## config.mk

```make
export PLATFORM = ihp-sg13g2
export DESIGN_NAME = plru_tree_array
export DESIGN_NICKNAME = d
export VERILOG_FILES = /design/src/rtl/plru_tree_array_pkg.sv /design/src/rtl/plru_tree_array_logic.sv /design/src/rtl/plru_tree_array.sv
export SDC_FILE = /design/constraint.sdc
export NUM_CORES = 1
export LEC_CHECK = 0
export ABC_CLOCK_PERIOD_IN_PS = 3670
export BUFFER_PORTS_ARGS = -buffer_cell sg13g2_buf_2
export CELL_PAD_IN_SITES_DETAIL_PLACEMENT = 0
export CELL_PAD_IN_SITES_GLOBAL_PLACEMENT = 2
export CORE_MARGIN = 25
export CORE_UTILIZATION = 40
export CTS_BUF_LIST = sg13g2_buf_4 sg13g2_buf_8
export CTS_CLUSTER_DIAMETER = 30
export DETAILED_ROUTE_END_ITERATION = 10
export PLACE_DENSITY_LB_ADDON = 0.1
export SLEW_MARGIN = 20
export SYNTH_ARGS = -nofsm -noshare
export SYNTH_HDL_FRONTEND = slang
export SYNTH_SLANG_ARGS = --single-unit
```

## constraint.sdc

```tcl
create_clock -name clk -period 3.67 [get_ports clk]
set_input_delay 0.734 -clock clk [delete_from_list [all_inputs] [get_ports clk]]
set_output_delay 0.734 -clock clk [all_outputs]
set_load 0.02 [all_outputs]
```

## src/rtl/plru_tree_array_pkg.sv

```systemverilog
// Shared cache-replacement types: default PLRU geometry, the legacy 4-way
// encodings and the heap-ordered tree-node index helpers.
package rv32im_types;

  localparam int PLRU_NUM_WAYS = 4;
  localparam int PLRU_NUM_SETS = 16;

  typedef enum logic [1:0] {
    WAY0 = 2'd0,
    WAY1 = 2'd1,
    WAY2 = 2'd2,
    WAY3 = 2'd3
  } way4_e;

  // Legacy 4-way tree {node2, node1, node0}; all-zero selects WAY3.
  localparam logic [2:0] PLRU4_TREE_RESET  = 3'b000;
  localparam way4_e      PLRU4_RESET_VICTIM = WAY3;

  // Heap order: children of node n are 2n+1 (lower half) and 2n+2 (upper half).
  function automatic int node_child(input int node, input logic upper);
    return 2 * node + 1 + int'(upper);
  endfunction

  function automatic int node_parent(input int node);
    return (node - 1) / 2;
  endfunction

  function automatic int tree_nodes(input int nways);
    return nways - 1;
  endfunction

endpackage

```

## src/rtl/plru_tree_array_logic.sv

```systemverilog
// Combinational PLRU tree functions: next tree after an access, and the
// victim selected by walking a tree from the root.
module plru_tree_logic
  import rv32im_types::*;
#(
  parameter  int NUM_WAYS = PLRU_NUM_WAYS,
  localparam int WAY_W    = $clog2(NUM_WAYS),
  localparam int NODES    = NUM_WAYS - 1
) (
  input  logic [NODES-1:0] upd_tree,
  input  logic [WAY_W-1:0] upd_way,
  output logic [NODES-1:0] upd_next,
  input  logic [NODES-1:0] vic_tree,
  output logic [WAY_W-1:0] vic_way
);

  // Trees are padded to NUM_WAYS bits so a WAY_W-bit node index always fits.
  logic [NUM_WAYS-1:0] upd_ext;
  logic [WAY_W-1:0]    upd_idx;
  logic [WAY_W-1:0]    upd_rem;
  logic                upd_bit;

  logic [NUM_WAYS-1:0] vic_ext;
  logic [WAY_W-1:0]    vic_idx;
  logic [WAY_W-1:0]    vic_acc;
  logic                vic_go;

  // Each on-path node points away from the accessed way; way bits are
  // consumed MSB first, one per tree level.
  always_comb begin
    upd_ext = {1'b0, upd_tree};
    upd_idx = '0;
    upd_rem = upd_way;
    upd_bit = 1'b0;
    for (int lvl = 0; lvl < WAY_W; lvl++) begin
      upd_bit          = upd_rem[WAY_W-1];
      upd_ext[upd_idx] = upd_bit;
      upd_rem          = upd_rem << 1;
      upd_idx          = WAY_W'(node_child(int'(upd_idx), upd_bit));
    end
    upd_next = upd_ext[NODES-1:0];
  end

  // Node bit 0 sends the walk to the upper half, so the step direction is ~bit.
  always_comb begin
    vic_ext = {1'b0, vic_tree};
    vic_idx = '0;
    vic_acc = '0;
    vic_go  = 1'b0;
    for (int lvl = 0; lvl < WAY_W; lvl++) begin
      vic_go  = ~vic_ext[vic_idx];
      vic_acc = (vic_acc << 1) | WAY_W'(vic_go);
      vic_idx = WAY_W'(node_child(int'(vic_idx), vic_go));
    end
    vic_way = vic_acc;
  end

endmodule

```

## src/rtl/plru_tree_array.sv

```systemverilog
// Per-set tree-PLRU state in flops, with same-cycle update bypass,
// invalid-way priority and a registered victim output.
module plru_tree_array
  import rv32im_types::*;
#(
  parameter  int NUM_WAYS = PLRU_NUM_WAYS,
  parameter  int NUM_SETS = PLRU_NUM_SETS,
  localparam int WAY_W    = $clog2(NUM_WAYS),
  localparam int SET_W    = (NUM_SETS > 1) ? $clog2(NUM_SETS) : 1
) (
  input  logic                clk,
  input  logic                rst,
  input  logic                lookup_valid,
  input  logic [SET_W-1:0]    lookup_set,
  input  logic [NUM_WAYS-1:0] valid_mask,
  input  logic                update_valid,
  input  logic [SET_W-1:0]    update_set,
  input  logic [WAY_W-1:0]    update_way,
  output logic                victim_valid,
  output logic [WAY_W-1:0]    victim_way
);

  localparam int NODES = NUM_WAYS - 1;
  // With a single set the 1-bit index still addresses two entries.
  localparam int DEPTH = 1 << SET_W;

  logic [NODES-1:0] trees [DEPTH];

  logic [NODES-1:0] upd_cur;
  logic [NODES-1:0] upd_next;
  logic [NODES-1:0] look_tree;
  logic [WAY_W-1:0] tree_way;
  logic             same_set;

  logic [NUM_WAYS-1:0] inv_scan;
  logic [WAY_W-1:0]    inv_way;
  logic                inv_found;
  logic [WAY_W-1:0]    sel_way;

  assign upd_cur   = trees[update_set];
  assign same_set  = update_valid && (update_set == lookup_set);
  // Bypass: a lookup to the set being written sees the post-update tree.
  assign look_tree = same_set ? upd_next : trees[lookup_set];

  plru_tree_logic #(
    .NUM_WAYS (NUM_WAYS)
  ) u_logic (
    .upd_tree (upd_cur),
    .upd_way  (update_way),
    .upd_next (upd_next),
    .vic_tree (look_tree),
    .vic_way  (tree_way)
  );

  // Lowest-index invalid way; ignored when every way is valid.
  always_comb begin
    inv_scan  = valid_mask;
    inv_way   = '0;
    inv_found = 1'b0;
    for (int i = 0; i < NUM_WAYS; i++) begin
      if (!inv_found) begin
        if (!inv_scan[0]) begin
          inv_found = 1'b1;
        end else begin
          inv_way = inv_way + WAY_W'(1);
        end
      end
      inv_scan = inv_scan >> 1;
    end
    sel_way = inv_found ? inv_way : tree_way;
  end

  always_ff @(posedge clk) begin
    if (rst) begin
      for (int d = 0; d < DEPTH; d++) begin
        trees[d] <= '0;
      end
      victim_valid <= 1'b0;
      victim_way   <= '0;
    end else begin
      if (update_valid) begin
        trees[update_set] <= upd_next;
      end
      victim_valid <= lookup_valid;
      if (lookup_valid) begin
        victim_way <= sel_way;
      end
    end
  end

endmodule
```

==> impl_metrics.ini, run 1 <==
[power]
leakagePower_uw = 0.502
ir_drop_uv = 1410
p_per_area_nw_per_um2 = 172
power.total_uw = 1080

[grt]
use_metal4_pct = 0
track_usage_pct = 5.36
overflow = 0
antenna_found_initial = 0
grt_max_degree = 9
grt.metal2_usage_pct = 12.0
metal3_usage_pct = 9.67
grt_pass1_vias = 2541
grt_pass1_wl_mm = 17.3
top_usage_layer = Metal2

[cts]
clockBufferDepth = 2
hold_buffers = 0
cts.sinks = 51
cts_tree = built
ctsRootBufferMaster = buf_4
cts_resized = 0
clk_pin_slew_ns = 0.05
insertion_delay_ns = 0.24
h-tree-depth = 3
cts_setup_buffers = 0
cts_buffers = 9

[setup_path]
slowest_stage = buf_1
timing.critical_path.mode_cell = buf_1
timing.rr.start = trees[8][1]
critPathRequiredTime_ns = 3.79
worstRegToRegCells = 8
cp.arrival_ns = 2.36
crit_end = trees[0][1]
path_class = in2reg
cp-end-kind = flop
critPathLaunch = update_set[1]
crit-reg2reg-capture = trees[0][1]
critPathLaunchType = input port
crit_fanout = 8
r2r_slack_ns = 2.14
path_cells = buf_2 > buf_1 > mux2_1 > nor3_1 > nor4_1 > a21oi_1 > o21ai_1 > buf_1 > buf_1 > mux2_1
max_stage_delay_ns = 0.25

[timing]
maxSlewHeadroom_pct = 82.2
drv_slew = 0
grt_setup_unrepaired = no
setup_viol = 0
fmax_mhz = 447
min_period_ns = 2.24
worst_clock_skew_ns = 0.00753
tns_ns = 0
tightest_slew_ns = 0.446
hold_viol_final = 0
finalCritPeriodShare_pct = 60.9
drv_fanout = 0

[yosys]
synth-seq-area-share_pct = 42.7
yosysTopAreaCellShare_pct = 42.7
synth_top_area_cell = dfrbpq_1
netlist_top_cells_area = dfrbpq_1, mux2_1, mux4_1, nor2b_1, o21ai_1
synth_warnings = 1
synth_area_per_cell_um2 = 19.6
netlist_area_um2 = 5850
synthCells = 299
ys_types = 29
ys_seq_elements = 51
synth-main-ff-cell = dfrbpq_1

[drt]
drt-total-wl_mm = 10.9
drt-initial-drc-count = 130
drc = 0
antenna_left = 0
routedWlPerCell_um = 28.5
vias_per_cell = 6.06
dr.pass1.iters = 6
vias = 2322

[floorplanning]
die_w_um = 171
initial_core_util_pct = 41.6
io_pins = 21
fp.dieH_um = 171
tap_cells = 0
floorplan.die_area_um2 = 29200
row_count = 31
core-area_um2 = 14100

[placement]
dp_hpwl_mm = 8.54
gp_congestion = 0.510
placed_area_um2 = 6150
place.port_buffers = 20

[cells_and_area]
drive_gt1_share_pct = 9.66
diodes = 0
area_delta_synth_final_pct = 7.98
fillers = 874
final_area_um2 = 6310
nNetsFinal = 398

[min_path]
hold_class = reg2reg

[run]
drv_cap = 0

[status]
run_status = completed
## area by class of cell
cell class              instances  area (um2)  share of cell area [%]
inverters                       6        32.7                   0.517
clock inverters                 5        27.2                   0.431
flip-flops and latches         51        2500                    39.6
clock buffers                   9         131                    2.07
tie cells                      51         370                    5.86
repair buffers                 41         334                    5.29
multi-input cells             220        2920                    46.2
## cell families (layout without fill, tap and decap cells)
group | count (synthesis) | in the layout | share of synthesized area (%)
and+or+nand+nor | 124 | 124 | 18.9
muxes | 66 | 66 | 25.8
DFF | 51 | 51 | 42.7
buffers and inverters | 27 | 61 | 7.20
AOI/OAI and AO/OA | 26 | 26 | 4.28
xor gates and xnor gates | 4 | 4 | 0.993
other | 1 | 51 | 0.124
## how the worst min path moves through the flow
stage	startpoint	end	slack [ns]	depth (start not counted)
3_5_place_dp	trees[4][0]	trees[4][0]	0.29	2
2_1_floorplan	trees[6][0]	trees[6][0]	0.27	2
3_3_place_gp	trees[6][0]	trees[6][0]	0.28	2
5_1_grt	trees[2][0]	trees[2][0]	0.32	2
4_1_cts	trees[4][0]	trees[4][0]	0.31	2
6_report	trees[2][0]	trees[2][0]	0.30	2
## critical path, delay by kind of cell
family	cells	cell delay, ns
buffers and inverters	4	0.71
AO/OA/AOI/OAI	2	0.36
AND/OR/NAND/NOR	2	0.18
multiplexers	2	0.38
## stage by stage
| step | hold slack, ns | util [%] | cells | setup WS [ns] |
|---|---|---|---|---|
| after floorplan | 0.272 | - | 349 | 1.99 |
| after global placement | 0.284 | 43.8 | 369 | 1.17 |
| after detailed placement | 0.291 | 43.8 | 369 | 1.17 |
| after CTS | 0.307 | 44.9 | 383 | 1.42 |
| after global routing | 0.323 | 44.9 | 383 | 1.27 |
| final | 0.304 | 44.9 | 383 | 1.43 |
## cells in the final DEF (no fill, tap or decap)
cell      count
mux2_2        5
xnor2_1       1
a21oi_1       2
and2_1        8
nor2b_1      39
nand2_1      23
nor4_2        2
o21ai_1      21
a21o_1        1
inv_1        11
a221oi_1      2
dfrbpq_1     51
buf_4         9
nor3_1       10
nand3_1       5
nor4_1        3
tiehi        51
nand3b_1      3
or2_2         1
nand2b_1     18
buf_1        21
mux2_1       46
xor2_1        3
buf_2        20
nor2_1       12
mux4_1       15
## registers in the layout (all words and copies together) (netlist names)
| signal | count |
|---|---|
| trees | 48 |
| victim_way | 2 |
| victim_valid | 1 |
## layer usage
layer | wire (um) | part of all wire (%) | up-vias
Metal5 | 12 | 0.11 | -
Metal4 | 298 | 2.7 | 2
Metal3 | 5610 | 52 | 37
Metal2 | 4980 | 46 | 1074
Metal1 | - | - | 1209
## report_power, final
group,internal (uW),switching [uW]
sequential,757,3.00
clock,94.7,129
combinational,47.8,51.6
## synthesized netlist by cell type, types with 5 or more instances
cell type / number
nor2_1: 12
buf_1: 5
nand3_1: 5
nand2b_1: 18
inv_1: 6
dfrbpq_1: 51
mux2_1: 46
mux4_1: 15
buf_8: 7
o21ai_1: 21
and2_1: 8
nor2b_1: 39
nand2_1: 23
nor3_1: 10
mux2_2: 5
(Power assumes the default switching activity.)
==> run 2, diff against run 1 <==
Settings changed: ABC_CLOCK_PERIOD_IN_PS 3670 to 1900.
Clock period 3.67 ns to 1.9 ns, I/O delays scaled along.
==> run 2 against run 1 <==
Compared with the run above:
- die area stayed put
- clock-buffer cell count stayed put
- cell area is 1.1% higher
- flip-flop and latch count stayed put
- sequential share of layout area is 0.43 points lower
- largest cell class unchanged
- largest power group unchanged
==> impl_metrics.ini, run 2 (synthesized netlist as in run 1, its figures left out) <==
[cells_and_area]
final_area_um2 = 6380
fin_cells = 390
diodes = 0
drive_gt1_share_pct = 10.0
area_delta_synth_final_pct = 9.16
max_flop_register = trees
layout_common_cells = dfrbpq_1, tiehi, mux2_1
nNetsFinal = 405
largest_registers = trees x48, victim_way x2, victim_valid x1
largest_reg_flops = 48

[setup_path]
max_stage_delay_ns = 0.28
critPathRequiredTime_ns = 2.00
cp-end-kind = flop
cp.arrival_ns = 1.59
path_cells = buf_2 > buf_2 > mux4_1 > mux2_1 > mux2_1 > nand2b_1 > nand3_1 > a221oi_1
slowest_stage = mux4_1
path_class = in2reg
crit_fanout = 8
critPathLaunchType = input port

[cts]
cts_resized = 0
cts_tree = built
cts_buffers = 9
ctsRootBufferMaster = buf_4
cts_setup_buffers = 0
clockBufferDepth = 2
cts.sinks = 51
hold_buffers = 0
h-tree-depth = 3
clk_pin_slew_ns = 0.05
insertion_delay_ns = 0.24

[timing]
min_period_ns = 1.49
fmax_mhz = 671
tightest_slew_ns = 0.400
hold_viol_final = 0
grt_setup_unrepaired = no
drv_fanout = 0
setup_viol = 0
finalCritPeriodShare_pct = 78.4
maxSlewHeadroom_pct = 84.1
drv_slew = 0
whs_ns = 0.304
tns_ns = 0
worst_clock_skew_ns = 0.00905

[drt]
routedWlPerCell_um = 28.6
drt-initial-drc-count = 68
metal4_length_um = 208
vias_per_cell = 5.81
dr_wl_metal3_mm = 5.57
drt-total-wl_mm = 11.1
drc = 0
dr.pass1.iters = 4
wl_metal2_mm = 5.37
vias = 2266
antenna_left = 0

[power]
ir_drop_uv = 3360
leakagePower_uw = 0.499
p_per_area_nw_per_um2 = 329
power.total_uw = 2100

[floorplanning]
core-area_um2 = 14100
io_pins = 21
tap_cells = 0
fp.dieH_um = 171
floorplan.die_area_um2 = 29200
die_w_um = 171
row_count = 31
initial_core_util_pct = 41.6

[placement]
dp_cells = 376
placed_area_um2 = 6220
dp_hpwl_mm = 8.72
gp_congestion = 0.507
place.port_buffers = 20

[run]
drv_cap = 0

[grt]
grt_pass1_vias = 2486
overflow = 0
grt_max_degree = 9
antenna_found_initial = 0
grt_pass1_wl_mm = 17.1
track_usage_pct = 5.39

[status]
run_status = completed

[min_path]
hold_class = reg2reg
==> run 2: cell types whose count changed in the layout (fill, tap and decap cells not counted) <==
cell and delta:
buf_1 +5, buf_2 +1, buf_8 +1
==> run 2: worst max-delay path, delay by kind of cell <==
kind / cells / cell delay (ns)
simple gates: 2 / 0.14
compound gates: 1 / 0.14
buf+inv: 2 / 0.39
mux: 3 / 0.53
==> run 2: area by class of cell <==
| type | count | area (um2) |
|---|---|---|
| Clock buffer | 9 | 131 |
| Clock inverter | 5 | 27.2 |
| Fill cell | 867 | 7680 |
| Inverter | 6 | 32.7 |
| Multi-Input combinational cell | 220 | 2920 |
| Sequential cell | 51 | 2500 |
| Tie cell | 51 | 370 |
| Timing Repair Buffer | 48 | 403 |
==> run 2: metal layers <==
metal / part of all wire (%) / track usage [%] / up-vias
Metal3: 50 / 9.55 / 24
Metal5: 0 / 0 / -
Metal1: - / - / 1226
Metal4: 1.9 / 0 / 0
Metal2: 48 / 12.3 / 1016
==> run 2: final timing paths <==
kind | start | endpoint | slack, ns | cells past startpoint
max | lookup_set[0] | victim_way[0] | 0.41 | 8
min | victim_way[1] | victim_way[1] | 0.30 | 2
max reg2reg | trees[1][2] | trees[6][2] | 0.65 | 7
min reg2reg | victim_way[1] | victim_way[1] | 0.30 | 2
==> run 2: report_power, final <==
group	switching [uW]	internal (uW)	total [uW]
combinational	101	95.0	196
sequential	5.94	1460	1470
clock	252	183	436
==> run 2: per-stage QoR <==
stage / setup slack, ns / util (%)
floorplan: 0.570 / -
global placement: 0.158 / 44.3
detailed placement: 0.146 / 44.3
CTS: 0.390 / 45.4
global route: 0.359 / 45.4
finish: 0.410 / 45.4
==> run 3, diff against run 2 <==
Settings changed: ABC_CLOCK_PERIOD_IN_PS 1900 to 1400.
Clock period 1.9 ns to 1.4 ns, I/O delays scaled along.
==> run 3 against run 2 <==
Compared with the run above:
- first-iteration DRC count grew 13%
- clock power grew 35%
- largest cell class unchanged
- critical path type unchanged
- largest power group unchanged
- via count grew 1.8%
- die area unchanged
==> impl_metrics.ini, run 3 (synthesized netlist as in run 1, its figures left out) <==
[status]
run_status = completed

[cts]
hold_buffers = 0
cts_buffers = 9
cts_tree = built
clk_pin_slew_ns = 0.05
clockBufferDepth = 2
cts.sinks = 51
ctsRootBufferMaster = buf_4
cts_resized = 0
insertion_delay_ns = 0.24
cts_setup_buffers = 0
h-tree-depth = 3

[grt]
grt_pass1_vias = 2566
overflow = 0
track_usage_pct = 5.51
grt_max_degree = 9
antenna_found_initial = 0
grt_pass1_wl_mm = 17.7

[timing]
grt_setup_unrepaired = no
maxSlewHeadroom_pct = 88.8
drv_slew = 0
whs_ns = 0.245
tns_ns = 0
finalCritPeriodShare_pct = 89.1
worst_clock_skew_ns = 0.00584
hold_viol_final = 0
setup_viol = 0
tightest_slew_ns = 0.280
drv_fanout = 0
min_period_ns = 1.25
fmax_mhz = 802

[placement]
dp_cells = 398
place.port_buffers = 20
dp_hpwl_mm = 8.84
placed_area_um2 = 6480
gp_congestion = 0.510

[cells_and_area]
largest_reg_flops = 48
nNetsFinal = 427
fillers = 837
layout_common_cells = dfrbpq_1, tiehi, mux2_1
area_delta_synth_final_pct = 13.6
max_flop_register = trees
largest_registers = trees x48, victim_way x2, victim_valid x1
diodes = 0
drive_gt1_share_pct = 12.6
final_area_um2 = 6640
fin_cells = 412

[drt]
antenna_left = 0
vias = 2307
drt-total-wl_mm = 11.1
drc = 0
vias_per_cell = 5.60
drt-initial-drc-count = 77
dr.pass1.iters = 4
routedWlPerCell_um = 27.0

[power]
leakagePower_uw = 0.490
power.total_uw = 2880
ir_drop_uv = 4770
p_per_area_nw_per_um2 = 433

[floorplanning]
io_pins = 21
row_count = 31
initial_core_util_pct = 41.6
tap_cells = 0
floorplan.die_area_um2 = 29200
fp.dieH_um = 171
core-area_um2 = 14100
die_w_um = 171

[setup_path]
r2r_slack_ns = 0.18
path_class = in2reg
cp.arrival_ns = 1.37
slowest_stage = nor4_1
cp-end-kind = flop
critPathRequiredTime_ns = 1.52
timing.critical_path.mode_cell = buf_2
path_cells = buf_2 > buf_2 > mux2_1 > nor3_1 > nor4_1 > a21oi_1 > o21ai_1 > buf_2 > mux2_1
crit_fanout = 8
critPathLaunchType = input port
max_stage_delay_ns = 0.19

[min_path]
hold_class = in2reg

[run]
drv_cap = 0
[run 3: cell count changes in the layout (fill, tap and decap cells not counted)]
cell,delta
buf_8,+5
buf_4,+1
buf_1,+9
buf_2,+7
[run 3: worst paths after layout]
kind | from | endpoint | depth (start not counted)
max | update_set[1] | trees[10][1] | 9
min | lookup_valid | victim_way[0] | 3
max reg2reg | trees[1][2] | trees[5][2] | 8
min reg2reg | victim_way[1] | victim_way[1] | 2
[run 3: where the power goes]
part | total (uW) | internal [uW] | switching, uW
logic | 297 | 155 | 141
clock network | 589 | 248 | 340
registers | 1990 | 1980 | 7.92
total | 2880 | 2390 | 490
[run 3: worst max-delay path, delay by kind of cell]
kind / cells / cell delay, ns
buffers and inverters: 3 / 0.40
and+or+nand+nor: 2 / 0.23
AOI/OAI and AO/OA: 2 / 0.20
muxes: 2 / 0.27
[run 3: layout make-up]
type,instances,area [um2],area share (%)
multi-input cells,220,2920,43.9
clock buffers,9,131,1.97
inverters,6,32.7,0.492
tie cells,51,370,5.57
repair buffers,70,664,10.0
clock inverters,5,27.2,0.410
flip-flops and latches,51,2500,37.6
[run 3: metal layers]
| layer | wire length (um) | track usage, % | share of wire [%] | vias up |
|---|---|---|---|---|
| Metal1 | - | - | - | 1269 |
| Metal5 | 0 | 0 | 0 | - |
| Metal4 | 131 | 0.187 | 1.2 | 0 |
| Metal3 | 5590 | 9.82 | 50 | 22 |
| Metal2 | 5400 | 12.3 | 49 | 1016 |
[run 3: metrics by stage]
stage | setup slack (ns) | util [%]
final | 0.153 | 47.2
after global routing | 0.0643 | 47.2
after CTS | 0.136 | 47.2
after detailed placement | -0.108 | 46.1
after global placement | -0.0750 | 46.1
after floorplan | 0.170 | -
